`src/rtl/fifo_pkg.sv`:
```
// Shared definitions for the async FIFO pointer blocks (read and write side).
//   ADDR_W_DEFAULT : default RAM address width
//   DEPTH          : default FIFO depth, 1 << ADDR_W_DEFAULT
//   depth()        : depth for an arbitrary address width
//   bin2gray()     : binary to reflected Gray code; callers truncate to their pointer width
package fifo_pkg;

  localparam int unsigned ADDR_W_DEFAULT = 3;
  localparam int unsigned DEPTH          = 1 << ADDR_W_DEFAULT;

  function automatic int unsigned depth(input int unsigned addr_w);
    return 1 << addr_w;
  endfunction

  // Operates on a full 32-bit word so one function serves every pointer width.
  function automatic logic [31:0] bin2gray(input logic [31:0] b);
    return b ^ (b >> 1);
  endfunction

endpackage

```
`src/rtl/fifo_gray2bin.sv`:
```
// Combinational Gray-to-binary converter (XOR prefix from the MSB down).
// Shared by the read-side empty/count logic and the write-side full/count logic.
// Ports:
//   gray : Gray-coded input, W bits
//   bin  : binary equivalent, W bits
module fifo_gray2bin #(
  parameter int unsigned W = 4
) (
  input  logic [W-1:0] gray,
  output logic [W-1:0] bin
);

  always_comb begin
    bin        = '0;
    bin[W-1]   = gray[W-1];
    for (int i = int'(W) - 2; i >= 0; i--) begin
      bin[i] = bin[i+1] ^ gray[i];
    end
  end

endmodule

```
`src/rtl/fifo_rptr_rempty.sv`:
```
// Read-domain pointer and status controller of the async FIFO.
// Keeps a binary read pointer plus its registered Gray image, drives the RAM read
// address, and derives empty / almost-empty / fill level from the synchronised
// Gray write pointer. Underflow (read while empty) is ignored and latched sticky.
// Ports:
//   Rclk           : read clock, all state on posedge
//   Rrst           : asynchronous active-low reset
//   Rinc           : read request, honoured only while Rempty is low
//   Rq2_wptr       : Gray write pointer after the 2-flop synchroniser
//   Radder         : RAM read address (low bits of the binary read pointer)
//   Rptr           : registered Gray read pointer, exported to the write domain
//   Rempty         : FIFO empty, registered
//   Ralmost_empty  : fill level <= Almost_empty_th, registered
//   Rcount         : fill level seen from the read side, registered
//   Rerr_underflow : sticky, set by Rinc while Rempty
module fifo_rptr_rempty
  import fifo_pkg::*;
#(
  parameter int unsigned Address_width   = ADDR_W_DEFAULT,
  parameter int unsigned Almost_empty_th = 1
) (
  input  logic                   Rclk,
  input  logic                   Rrst,
  input  logic                   Rinc,
  input  logic [Address_width:0] Rq2_wptr,
  output logic [Address_width-1:0] Radder,
  output logic [Address_width:0] Rptr,
  output logic                   Rempty,
  output logic                   Ralmost_empty,
  output logic [Address_width:0] Rcount,
  output logic                   Rerr_underflow
);

  localparam int unsigned PtrW = Address_width + 1;

  logic [PtrW-1:0] rbin_q,   rbin_d;
  logic [PtrW-1:0] rptr_q,   rptr_d;
  logic            rempty_q, rempty_d;
  logic            ralm_q,   ralm_d;
  logic [PtrW-1:0] rcount_q, rcount_d;
  logic            rerr_q,   rerr_d;

  logic            rd_en;
  logic [PtrW-1:0] wbin_s;
  logic [PtrW-1:0] fill_next;

  fifo_gray2bin #(
    .W (PtrW)
  ) u_wptr_g2b (
    .gray (Rq2_wptr),
    .bin  (wbin_s)
  );

  always_comb begin
    rd_en     = Rinc & ~rempty_q;
    rbin_d    = rbin_q + PtrW'(rd_en);
    rptr_d    = PtrW'(bin2gray(32'(rbin_d)));
    // Modular difference: the extra pointer bit makes a full FIFO read as DEPTH, not 0.
    fill_next = wbin_s - rbin_d;
    rcount_d  = fill_next;
    // Flags look at the post-read pointer so the last read raises empty on its own edge.
    rempty_d  = (rptr_d == Rq2_wptr);
    ralm_d    = (32'(fill_next) <= Almost_empty_th);
    rerr_d    = rerr_q | (Rinc & rempty_q);
  end

  always_ff @(posedge Rclk or negedge Rrst) begin
    if (!Rrst) begin
      rbin_q   <= '0;
      rptr_q   <= '0;
      rempty_q <= 1'b1;
      ralm_q   <= 1'b1;
      rcount_q <= '0;
      rerr_q   <= 1'b0;
    end else begin
      rbin_q   <= rbin_d;
      rptr_q   <= rptr_d;
      rempty_q <= rempty_d;
      ralm_q   <= ralm_d;
      rcount_q <= rcount_d;
      rerr_q   <= rerr_d;
    end
  end

  assign Radder         = rbin_q[Address_width-1:0];
  assign Rptr           = rptr_q;
  assign Rempty         = rempty_q;
  assign Ralmost_empty  = ralm_q;
  assign Rcount         = rcount_q;
  assign Rerr_underflow = rerr_q;

endmodule

```
`config.mk`:
```
export PLATFORM = asap7
export DESIGN_NAME = fifo_rptr_rempty
export DESIGN_NICKNAME = d
export VERILOG_FILES = /design/src/rtl/fifo_pkg.sv /design/src/rtl/fifo_gray2bin.sv /design/src/rtl/fifo_rptr_rempty.sv
export SDC_FILE = /design/constraint.sdc
export NUM_CORES = 1
export LEC_CHECK = 0
export BUFFER_PORTS_ARGS = -buffer_cell BUFx4_ASAP7_75t_R
export CAP_MARGIN = 25
export CORE_UTILIZATION = 50
export CORNER = WC
export DETAILED_ROUTE_END_ITERATION = 12
export PLACE_DENSITY = 0.87
export SYNTH_ARGS = -nofsm -noshare
export SYNTH_HDL_FRONTEND = slang
export SYNTH_HIERARCHICAL = 1
export SYNTH_MINIMUM_KEEP_SIZE = 0
export SYNTH_SLANG_ARGS = --single-unit
```
`constraint.sdc`:
```
# times in ps, capacitances in fF
create_clock -name Rclk -period 550 [get_ports Rclk]
set_clock_uncertainty 5 [all_clocks]
set_input_delay 27.5 -clock Rclk [delete_from_list [all_inputs] [get_ports Rclk]]
set_output_delay 27.5 -clock Rclk [all_outputs]
set_load 2 [all_outputs]
```
==> Word level (Yosys, flattened, before mapping) <==
Index checks and enable logic that the tools add are counted.
{ "op_classes": {"bitwise": 8, "add_sub_neg": 2, "magnitude_cmp": 1, "eq_ne": 1} }
{ "ops": {"columns": ["operator", "count"], "rows": [
  ["$add A4 B1 Y4", 1],
  ["$eq A4 B4 Y1", 1],
  ["$le A4 B1 Y1 const B", 1],
  ["$sub A4 B4 Y4", 1],
  ["$xor A4 B3 Y4", 1],
  ["$xor A1 B1 Y1", 3],
  ["$and A1 B1 Y1", 2],
  ["$not A1 Y1", 1],
  ["$or A1 B1 Y1", 1]
]} }
{ "word_totals": {"out_inout_bits": 14, "word_cells": 18, "regBits": 15, "input_bits": 7} }

==> Depth between registers and ports, before layout <==
Gate-level depths: netlist (run 1).
{ "logic_depth": {"word_depth": 5, "mapped_depth": 9, "depth_no_buf": 9} }

==> Modules after synthesis <==
Netlist (run 1), hierarchy kept.
{ "by_module_without_submodules": {"columns": ["module", "n_inst", "seq_area_each_um2", "area_per_inst_um2", "cells_each"], "rows": [
  ["fifo_rptr_rempty", 1, 5.307, 11.008, 73],
  ["fifo_gray2bin", 1, 0.000, 0.744, 5]
]} }

==> Worst setup path before layout (run 1) <==
OpenSTA, ideal clock, no wires.
{ "synth_timing": {"kind": "reg2reg", "start": "register rempty_q, in the netlist Rempty", "end": "register ralm_q, in the netlist Ralmost_empty", "slack_ps": 39.7, "arrival_ps": 466.3, "synth_period_minus_slack_ps": 510.3, "path_stages_with_launch": 10, "path_buffers": 0, "setup_time_ps": 39.0, "path_cell_list": "DFFASRHQNx1 > NAND2x1 > NOR2x1 > NOR2x1 > INVx1 > FAx1 > FAx1 > XOR2x2 > XNOR2x2 > NOR3x2"} }
{ "synth_via": {"elab_chain_cells": 5} }
{ "synth_rtl": {"columns": ["item", "line", "text"], "rows": [
  ["start: declaration", "fifo_rptr_rempty.sv:38", "logic rempty_q, rempty_d;"],
  ["start signal: assignment", "fifo_rptr_rempty.sv:78", "rempty_q <= rempty_d;"],
  ["$not A1 Y1", "fifo_rptr_rempty.sv:55", "rd_en = Rinc & ~rempty_q;"],
  ["$and A1 B1 Y1", "fifo_rptr_rempty.sv:55", null],
  ["$add A4 B1 Y4", "fifo_rptr_rempty.sv:56", "rbin_d = rbin_q + PtrW'(rd_en);"],
  ["net rbin_d[1]", "fifo_rptr_rempty.sv:36", "logic [PtrW-1:0] rbin_q, rbin_d;"],
  ["$sub A4 B4 Y4", "fifo_rptr_rempty.sv:59", "fill_next = wbin_s - rbin_d;"],
  ["net fill_next[3]", "fifo_rptr_rempty.sv:45", "logic [PtrW-1:0] fill_next;"],
  ["$le A4 B1 Y1", "fifo_rptr_rempty.sv:63", "ralm_d = (32'(fill_next) <= Almost_empty_th);"],
  ["net ralm_d", "fifo_rptr_rempty.sv:39", "logic ralm_q, ralm_d;"],
  ["end signal: assignment", "fifo_rptr_rempty.sv:79", "ralm_q <= ralm_d;"],
  ["end: declaration", "fifo_rptr_rempty.sv:39", null]
]} }
The timed path passes the listed nets, and every way through them passes these cells.

==> Worst setup path after layout (run 1) <==
Same ends and word-level chain as after synthesis.

==> results of run 1 <==
sequential cells by signal, indices dropped and copies added, names as in the netlist:
| signal | flops |
|---|---|
| Rptr | 3 |
| Rerr_underflow | 1 |
| Ralmost_empty | 1 |
| Rcount | 4 |
| rbin_q | 4 |
| Rempty | 1 |
routing by layer:
| layer | vias to the layer above | track usage [%] | share of wire, % |
|---|---|---|---|
| M1 | 280 | - | - |
| M2 | 385 | 10.4 | 38 |
| M3 | 37 | 8.32 | 49 |
| M4 | 13 | 0.943 | 6.6 |
| M5 | 0 | 3.33 | 6.6 |
| M6 | 0 | 0 | 0 |
| M7 | - | 0 | 0 |
what timing repair did:
action / in CTS / in global routing
endpoints found under the setup margin: 0 / 0
setup buffers: 0 / 0
hold buffers: 2 / 0
endpoints found under the hold margin: 14 / 0
per-stage QoR:
stage,worst slack (ps),util [%]
2_1_floorplan,39.7,-
3_3_place_gp,28.7,69.6
3_5_place_dp,18.8,69.6
4_1_cts,21.3,71.2
5_1_grt,2.27,71.2
6_report,21.3,71.2
cells by family after synthesis:
kind of cell / count (synthesis)
AOI/OAI and AO/OA: 5
xor gates and xnor gates: 16
adders and majority gates: 2
buffers and inverters: 21
DFF: 14
other: 1
and+or+nand+nor: 19
cell type report:
type	count	area, sq um
fillers	110	6.34
multi-input cells	42	5.45
flip-flops and latches	14	5.31
repair buffers	23	2.26
well taps	34	0.991
inverters	20	0.875
tie cells	14	0.612
clock buffers	3	0.219
cells in the final DEF, fill, tap and decap left out, types with 3 or more instances in the layout:
cell and count:
AND3x1 3, BUFx2 6, BUFx4 20, DFFASRHQNx1 14
INVx1 20, NAND2x1 4, NOR2x1 3, TIEHIx1 14
XNOR2x2 10, XOR2x2 3
power by group through the flow:
stage	registers [mW]	clock network, mW	logic (mW)
after CTS	0.0504	0.0111	0.111
after global placement	0.0509	0	0.110
after floorplan	0.0507	0	0.0835
after detailed placement	0.0509	0	0.111
final	0.0503	0.0109	0.110
after global routing	0.0509	0.0119	0.116
final timing paths:
kind | cells after the start | endpoint
min in group asynchronous | 3 | Rptr[0]
min | 2 | Rerr_underflow
max | 9 | Ralmost_empty
min reg2reg | 2 | Rerr_underflow
max reg2reg | 9 | Ralmost_empty
max in group asynchronous | 3 | Ralmost_empty
==> reports/results.ini, run 1 <==
[outcome]
status=finished, final reports clean

[route]
via_per_inst=4.77
drtPass1Iterations=3
drtIter0Drc=2
m3_length_microns=74
wl_m4_microns=10
vias=715
m2Wirelength_microns=57
wl_microns=152
drc=0
ant_nets=0
wire_per_inst_microns=1.01

[timing]
fmax_mhz=1890
fin_crit_ps=529
hold_viol_final=0
fin_hold_ws_ps=3.74
maxSlewViolCount=0
relSlewSlack_pct=50.6
setup_viol=0
rsz0062_at_grt=no
min_period_over_period_pct=96.1
finalSetupTns_ps=0
worstMarginPinSlew_ps=158

[power_and_ir_drop]
seqPwrFrac_pct=29.3
switchingPower_mw=0.0636
fin_total_pwr_mw=0.172
power_density_nw_per_um2=10900
p_clk_share_pct=6.3
ir_drop_mv=5.35
power_leakage_nw=138
internal-power_mw=0.108
power.share.switching_pct=37.0
p_comb_share_pct=64.3

[global_routing]
grt_pass1_vias=671
grt.total_usage_pct=4.63
grt_pass1_wl_microns=282
grt_max_degree=15
globalRouteOverflowTotal=0

[die]
io_pins=21
rows=17
core-area_sq_um=22.1
die_h_microns=6.85
die_w_microns=6.85
initial_core_util_pct=53.3
die-area_sq_um=46.9

[yosys]
seq_area_frac_synth_pct=45.2
yosysTopAreaCell=DFFASRHQNx1
synthXorXnorAreaFrac_pct=22.2
async_reset_ff_share_pct=100
avgSynthCellArea_sq_um=0.151
synth_flop_cell=DFFASRHQNx1
synth_compound_area_share_pct=4.47
yosys_warnings=33
synth_most_common_cell=INVx1
yosys.area_share.simple_pct=16.3
synth_comb_area_leader=XOR/XNOR gates
ys_types=22
yosys.area_share.adder_pct=3.47
netlist_top_cells_count=20 x INVx1, 14 x DFFASRHQNx1, 10 x XNOR2x2, 4 x NAND2x1
netlist_instances=78
synth_top_area_share_pct=45.2
ys_seq_elements=14
synth_area_leaders=DFFASRHQNx1 45%, XNOR2x2 14%, INVx1 7.4%, XOR2x2 4.1%, FAx1 3.5%
post_synth_instance_area_sq_um=11.8

[cts]
clock_latency_ps=60
cts_resized=0
cts_max_path_buffers=2
cts_sinks=14
cts_buffers=3
root_buffer=BUFx2
cts_tree=done
clk_pin_slew_ps=34
h-tree-depth=1

[setup_path]
startpoint=Rempty
worstPathRequired_ps=575
end_kind=flip-flop
crit_chain=NAND2x1 > NOR2x1 > NOR2x1 > INVx1 > FAx1 > FAx1 > XOR2x2 > XNOR2x2 > NOR3x2
r2r_slack_ps=21
start_kind=flip-flop
worst_path_largest_cell_delay_ps=102
path_class=reg2reg
r2r-start=Rempty
arrival_ps=554
crit_fanout=7
critPathSlowestCell=DFFASRHQNx1
cp_top_family=simple AND/OR/NAND/NOR gates
cp.buffers_inverters=1

[layout]
layout.cells.non_filler=150
fin_area_sq_um=15.7
syn2layout_area_growth_pct=33.8
layout-drive-gt1-share_pct=39.7
final_nets=127
antenna_cells=0

[place]
io_buffers=20
routabilityCongestion=0.470
hpwlAfterDp_microns=133
placedCellCount=145
placed_area_sq_um=15.4

[min_path]
worstHoldPathType=in2reg
min_from=Rinc

[flow_run]
maxCapViolCount=0

Note: power is estimated with default switching activity, not from simulation.
==> inputs of run 2 (changes only) <==
--- a/config.mk
+++ b/config.mk
@@ -5,12 +5,13 @@
 export SDC_FILE = /design/constraint.sdc
 export NUM_CORES = 1
 export LEC_CHECK = 0
+export ABC_AREA = 1
 export BUFFER_PORTS_ARGS = -buffer_cell BUFx4_ASAP7_75t_R
 export CAP_MARGIN = 25
 export CORE_UTILIZATION = 50
 export CORNER = WC
 export DETAILED_ROUTE_END_ITERATION = 12
-export PLACE_DENSITY = 0.87
+export PLACE_DENSITY = 0.85
 export SYNTH_ARGS = -nofsm -noshare
 export SYNTH_HDL_FRONTEND = slang
 export SYNTH_HIERARCHICAL = 1
==> reports/results.ini, run 2 <==
[layout]
syn2layout_area_growth_pct=24.4  ; was 33.8%
seq_area_sq_um=5.31  ; unchanged
multiInputGateArea_sq_um=8.19  ; was 5.45 sq um
fillers=160  ; was 110
mostFrequentLayoutCells=25 x INVx1, 20 x BUFx4, 14 x DFFASRHQNx1, 14 x TIEHIx1  ; was 20 x INVx1, 20 x BUFx4, 14 x DFFASRHQNx1, 14 x TIEHIx1, 10 x XNOR2x2
mostFrequentLayoutCell=INVx1
layout-drive-gt1-share_pct=35.3  ; was 39.7%
final_nets=167  ; was 127
antenna_cells=0  ; unchanged
layout.cells.non_filler=196  ; was 150

[die]
rows=20  ; was 17
die_w_microns=7.61  ; was 6.85 microns
die_h_microns=7.61  ; was 6.85 microns
initial_core_util_pct=52.5  ; was 53.3%
core-area_sq_um=30.0  ; was 22.1 sq um
die-area_sq_um=58.0  ; was 46.9 sq um
io_pins=21  ; unchanged

[power_and_ir_drop]
power_leakage_nw=172  ; was 138 nW
seqPwrFrac_pct=27.6  ; was 29.3%
p_clk_share_pct=6.2  ; was 6.3%
internal-power_mw=0.101  ; was 0.108 mW
switchingPower_mw=0.0815  ; was 0.0636 mW
ir_drop_mv=4.91  ; was 5.35 mV
p_comb_share_pct=66.2  ; was 64.3%
fin_total_pwr_mw=0.183  ; was 0.172 mW
power_density_nw_per_um2=9320  ; was 10900 nW/um^2
power.share.switching_pct=44.6  ; was 37.0%

[cts]
clock_latency_ps=60  ; about the same
cts_setup_buffers=0  ; unchanged
clk_pin_slew_ps=37  ; was 34 ps
cts_sinks=14  ; unchanged
cts_max_path_buffers=2  ; unchanged
cts_tree=done  ; unchanged
h-tree-depth=1  ; unchanged
cts_buffers=3  ; unchanged
root_buffer=BUFx2  ; unchanged

[global_routing]
globalRouteOverflowTotal=0  ; unchanged
grt_max_degree=15  ; unchanged
grt_pass1_wl_microns=418  ; was 282 microns
grt.total_usage_pct=5.47  ; was 4.63%
grt_pass1_vias=975  ; was 671

[flow_run]
maxCapViolCount=0  ; unchanged

[setup_path]
path_class=reg2reg  ; unchanged
worstPathRequired_ps=577  ; was 575 ps
end_kind=flip-flop  ; unchanged
crit_fanout=4  ; was 7
r2r_slack_ps=32  ; was 21 ps
arrival_ps=545  ; was 554 ps
start_kind=flip-flop  ; unchanged

[timing]
finalSetupTns_ps=0  ; unchanged
setup_viol=0  ; unchanged
fmax_mhz=1930  ; was 1890 MHz
hold_viol_final=0  ; unchanged
fin_ws_ps=32.1  ; was 21.3 ps
maxSlewViolCount=0  ; unchanged
worstMarginPinSlew_ps=120  ; was 158 ps
relSlewSlack_pct=62.6  ; was 50.6%
min_period_over_period_pct=94.2  ; was 96.1%
rsz0062_at_grt=no  ; unchanged
fin_crit_ps=518  ; was 529 ps
fin_hold_ws_ps=10.2  ; was 3.74 ps

[yosys]
ys_types=26  ; was 22
synth_top_area_share_pct=33.7  ; was 45.2%
yosysTopAreaCell=DFFASRHQNx1  ; unchanged
synth_flop_cell=DFFASRHQNx1  ; unchanged
netlist_instances=118  ; was 78
seq_area_frac_synth_pct=33.7  ; was 45.2%
synth_area_leaders=DFFASRHQNx1 34%, OAI21x1 8.1%, AOI21x1 7.4%, INVx1 6.9%, NAND2x2 6.5%  ; was DFFASRHQNx1 45%, XNOR2x2 14%, INVx1 7.4%, XOR2x2 4.1%, FAx1 3.5%
async_reset_ff_share_pct=100  ; unchanged
post_synth_instance_area_sq_um=15.8  ; was 11.8 sq um
synth_most_common_cell=INVx1  ; unchanged
ys_seq_elements=14  ; unchanged
netlist_top_cells_count=25 x INVx1, 14 x DFFASRHQNx1, 11 x NOR2x1, 11 x OAI21x1, 10 x AOI21x1  ; was 20 x INVx1, 14 x DFFASRHQNx1, 10 x XNOR2x2, 4 x NAND2x1
avgSynthCellArea_sq_um=0.134  ; was 0.151 sq um
yosys_warnings=33  ; unchanged

[route]
via_per_inst=5.01  ; was 4.77
vias=981  ; was 715
drc=0  ; unchanged
wire_per_inst_microns=1.20  ; was 1.01 microns
drtIter0Drc=39  ; was 2
ant_nets=0  ; unchanged
drtPass1Iterations=3  ; unchanged
wl_microns=235  ; was 152 microns

[place]
routabilityCongestion=0.477  ; was 0.470
io_buffers=20  ; unchanged
placedCellCount=191  ; was 145
hpwlAfterDp_microns=213  ; was 133 microns
pre_cts_ws_ps=38.9  ; was 18.8 ps

[outcome]
status=finished, final reports clean  ; unchanged

[min_path]
worstHoldPathType=in2reg  ; unchanged

## run 2: changes by cell type after synthesis, sizes merged, moves of 3 or more
| cell | previous run | this run |
|---|---|---|
| BUF | 1 | 5 |
| AND2 | 1 | 6 |
| NAND3 | 0 | 4 |
| AOI21 | 1 | 10 |
| AND3 | 3 | 0 |
| NOR2 | 3 | 12 |
| INV | 20 | 30 |
| NAND2 | 4 | 15 |
| XNOR2 | 12 | 0 |
| OAI21 | 1 | 11 |
## run 2: stage by stage
stage	instance area [sq um]	util (%)
2_1_floorplan	16.3	-
3_3_place_gp	19.2	64.1
3_5_place_dp	19.2	64.1
4_1_cts	19.6	65.3
5_1_grt	19.6	65.3
6_report	19.6	65.3
## run 2: area by class of cell
class | instances | share of cell area, %
Clock buffer | 3 | 1.12
Inverter | 30 | 7.88
Multi-Input combinational cell | 68 | 41.8
Sequential cell | 14 | 27.1
Tap cell | 40 | 5.95
Tie cell | 14 | 3.12
Timing Repair Buffer | 27 | 13.1
## run 2: final timing paths
check                                from        endpoint  cells after the start
min in group asynchronous            Rrst         Rptr[1]                      3
hold reg to reg            Rerr_underflow  Rerr_underflow                      2
hold / removal                       Rinc  Rerr_underflow                      2
setup reg to reg                   Rempty       Rcount[3]                      8
setup / recovery                   Rempty       Rcount[3]                      8
max in group asynchronous            Rrst   Ralmost_empty                      3
## run 2: repair_timing
action / in CTS / in global routing
gates resized for setup: 0 / 0
hold buffers: 2 / 0
endpoints found under the hold margin: 14 / 0
## run 2: kinds of logic (layout without fill, tap and decap cells)
group | Yosys count | after routing | synth area share [%]
flops | 14 | 14 | 33.7
buf+inv | 35 | 60 | 14.1
xor+xnor | 2 | 2 | 2.04
simple gates | 40 | 40 | 29.0
fa+ha+maj | 2 | 2 | 2.59
compound gates | 24 | 24 | 18.3
other cells | 1 | 14 | 0.278
## run 2: power by group through the flow
stage	sequential, mW	combinational, mW	clock, mW
6_report	0.0505	0.121	0.0113
5_1_grt	0.0513	0.127	0.0124
4_1_cts	0.0506	0.122	0.0114
3_5_place_dp	0.0514	0.122	0
3_3_place_gp	0.0511	0.120	0
2_1_floorplan	0.0471	0.0999	0
## run 2: worst max-delay path: stages (launching register included)
cell	delay (ps)
DFFASRHQNx1	121
NAND2x1	45
AND2x2	46
OR3x1	52
FAx1	49
FAx1	48
XOR2x2	61
OR2x2	34
AND2x4	27
## run 2: metal layers
layer  wire [microns]  vias up  track usage, %  part of all wire [%]
M4                 14       16           0.777                   6.0
M1                  -      405               -                     -
M3                125       38            11.8                    53
M6                  0        0               0                     0
M5                 13        0            2.24                   5.5
M2                 82      522            11.8                    35
M7                  0        -               0                     0
==> inputs of run 3 (changes only) <==
==> constraint.sdc (replaced) <==
# times in ps, capacitances in fF
create_clock -name Rclk -period 560 [get_ports Rclk]
set_clock_uncertainty 5 [all_clocks]
set_input_delay 28 -clock Rclk [delete_from_list [all_inputs] [get_ports Rclk]]
set_output_delay 28 -clock Rclk [all_outputs]
set_load 2 [all_outputs]
==> reports/results.ini, run 3 (synthesized netlist as in run 2, its figures left out) <==
[cts]
clock_latency_ps=61  ; was 60 ps
cts_sinks=14  ; unchanged
h-tree-depth=1  ; unchanged
cts_setup_buffers=0  ; unchanged
cts_max_path_buffers=2  ; unchanged
cts_buffers=3  ; unchanged
cts_resized=0  ; unchanged
cts_tree=done  ; unchanged
root_buffer=BUFx2  ; unchanged
cts_hold_buf=2  ; unchanged
clk_pin_slew_ps=37  ; about the same

[place]
pre_cts_ws_ps=36.7  ; was 38.9 ps
hpwlAfterDp_microns=204  ; was 213 microns
routabilityCongestion=0.458  ; was 0.477
io_buffers=20  ; unchanged
placedCellCount=190  ; was 191

[route]
wire_per_inst_microns=1.15  ; was 1.20 microns
via_per_inst=4.95  ; was 5.01
drtIter0Drc=21  ; was 39
vias=966  ; was 981
wl_microns=224  ; was 235 microns
drc=0  ; unchanged
drtPass1Iterations=2  ; was 3
ant_nets=0  ; unchanged

[timing]
fin_hold_ws_ps=9.46  ; was 10.2 ps
fin_crit_ps=529  ; was 518 ps
setup_viol=0  ; unchanged
relSlewSlack_pct=62.8  ; was 62.6%
min_period_over_period_pct=94.5  ; was 94.2%
finalSetupTns_ps=0  ; unchanged
fin_ws_ps=30.6  ; was 32.1 ps
worstMarginPinSlew_ps=119  ; was 120 ps
fmax_mhz=1890  ; was 1930 MHz
rsz0062_at_grt=no  ; unchanged
hold_viol_final=0  ; unchanged
maxSlewViolCount=0  ; unchanged

[die]
io_pins=21  ; unchanged
die_w_microns=7.61  ; unchanged
core-area_sq_um=30.0  ; unchanged
rows=20  ; unchanged
die-area_sq_um=58.0  ; unchanged
die_h_microns=7.61  ; unchanged
initial_core_util_pct=52.5  ; unchanged

[setup_path]
r2r-end=Rcount[3]  ; unchanged
reg2reg_depth=11  ; was 8
end_kind=flip-flop  ; unchanged
start_kind=flip-flop  ; unchanged
crit_chain=BUFx3 > INVx11 > NAND3x2 > NOR2x2 > NOR2x1 > INVx1 > FAx1 > FAx1 > XOR2x2 > OR2x2 > AND2x4  ; was NAND2x1 > AND2x2 > OR3x1 > FAx1 > FAx1 > XOR2x2 > OR2x2 > AND2x4
r2r-start=rbin_q[0]  ; was Rempty
worst_path_largest_cell_delay_ps=86  ; was 121 ps
crit_fanout=5  ; was 4
worstPathRequired_ps=587  ; was 577 ps
cp.buffers_inverters=3  ; was 0
r2r_slack_ps=31  ; was 32 ps
cp.depth=11  ; was 8
cp_top_family=simple AND/OR/NAND/NOR gates  ; unchanged
path_class=reg2reg  ; unchanged
critPathSlowestCell=DFFASRHQNx1  ; unchanged
arrival_ps=556  ; was 545 ps
cpMostUsedCell=FAx1  ; unchanged

[power_and_ir_drop]
power_density_nw_per_um2=9110  ; was 9320 nW/um^2
ir_drop_mv=4.84  ; was 4.91 mV
power_leakage_nw=170  ; was 172 nW

[flow_run]
maxCapViolCount=0  ; unchanged

[layout]
layout-drive-gt1-share_pct=34.8  ; was 35.3%
antenna_cells=0  ; unchanged
layout.cells.non_filler=195  ; was 196
final_nets=166  ; was 167
mostFrequentLayoutCell=INVx1  ; unchanged
mostFrequentLayoutCells=25 x INVx1, 20 x BUFx4, 14 x DFFASRHQNx1, 14 x TIEHIx1  ; unchanged
fin_util_pct=65.0  ; was 65.3%
syn2layout_area_growth_pct=24.0  ; was 24.4%

[global_routing]
grt_pass1_vias=962  ; was 975
grt_max_degree=15  ; unchanged
grt.total_usage_pct=5.35  ; was 5.47%
globalRouteOverflowTotal=0  ; unchanged
grt_pass1_wl_microns=406  ; was 418 microns

[min_path]
whs_endpoint=Rerr_underflow  ; unchanged
min_path_cells=2  ; unchanged
min_from=Rinc  ; unchanged
worstHoldPathType=in2reg  ; unchanged

[outcome]
status=finished, final reports clean  ; unchanged

-- run 3: changes by cell type in the layout (fill, tap and decap cells not counted), sizes merged --
cell  change
BUF       -1
-- run 3: layout make-up --
cell class	count	area, sq um
Tap cell	40	1.17
Multi-Input combinational cell	68	8.19
Sequential cell	14	5.31
Tie cell	14	0.612
Fill cell	167	10.5
Inverter	30	1.55
Timing Repair Buffer	26	2.49
Clock buffer	3	0.219
-- run 3: worst max path at each step --
| stage | startpoint | endpoint | slack (ps) |
|---|---|---|---|
| detailed placement | rbin_q[0] | Rcount[3] | 37 |
| floorplan | Rempty | Rcount[3] | 55 |
| finish | rbin_q[0] | Rcount[3] | 31 |
| global route | rbin_q[0] | Rcount[3] | 13 |
| CTS | rbin_q[0] | Rcount[3] | 27 |
| global placement | rbin_q[0] | Rcount[3] | 44 |
-- run 3: worst register-to-register path, stage delays in order, from the launching register on --
cell and delay [ps]:
DFFASRHQNx1 86, BUFx3 49, INVx11 19, NAND3x2 27, NOR2x2 39, NOR2x1 28, INVx1 25, FAx1 53
FAx1 47, XOR2x2 61, OR2x2 35, AND2x4 28
-- run 3: power by group --
part	switching (mW)	internal, mW	total [mW]
logic	0.0641	0.0536	0.118
registers	0.00825	0.0408	0.0491
clock network	0.00674	0.00431	0.0111
total	0.0790	0.0988	0.178
-- run 3: metrics by stage --
stage	power, mW	area, sq um
2_1_floorplan	0.144	16.3
3_3_place_gp	0.167	19.2
3_5_place_dp	0.169	19.2
4_1_cts	0.180	19.5
5_1_grt	0.186	19.5
6_report	0.178	19.5
-- run 3: routing by layer --
layer / part of all wire [%] / global-route usage [%] / wire, microns / vias to the layer above
M1: - / - / - / 403
M2: 35 / 11.5 / 78 / 505
M3: 51 / 10.6 / 115 / 40
M4: 7.1 / 0.989 / 16 / 18
M5: 5.8 / 3.17 / 13 / 0
M6: 0 / 0 / 0 / 0
M7: 0 / 0 / 0 / -
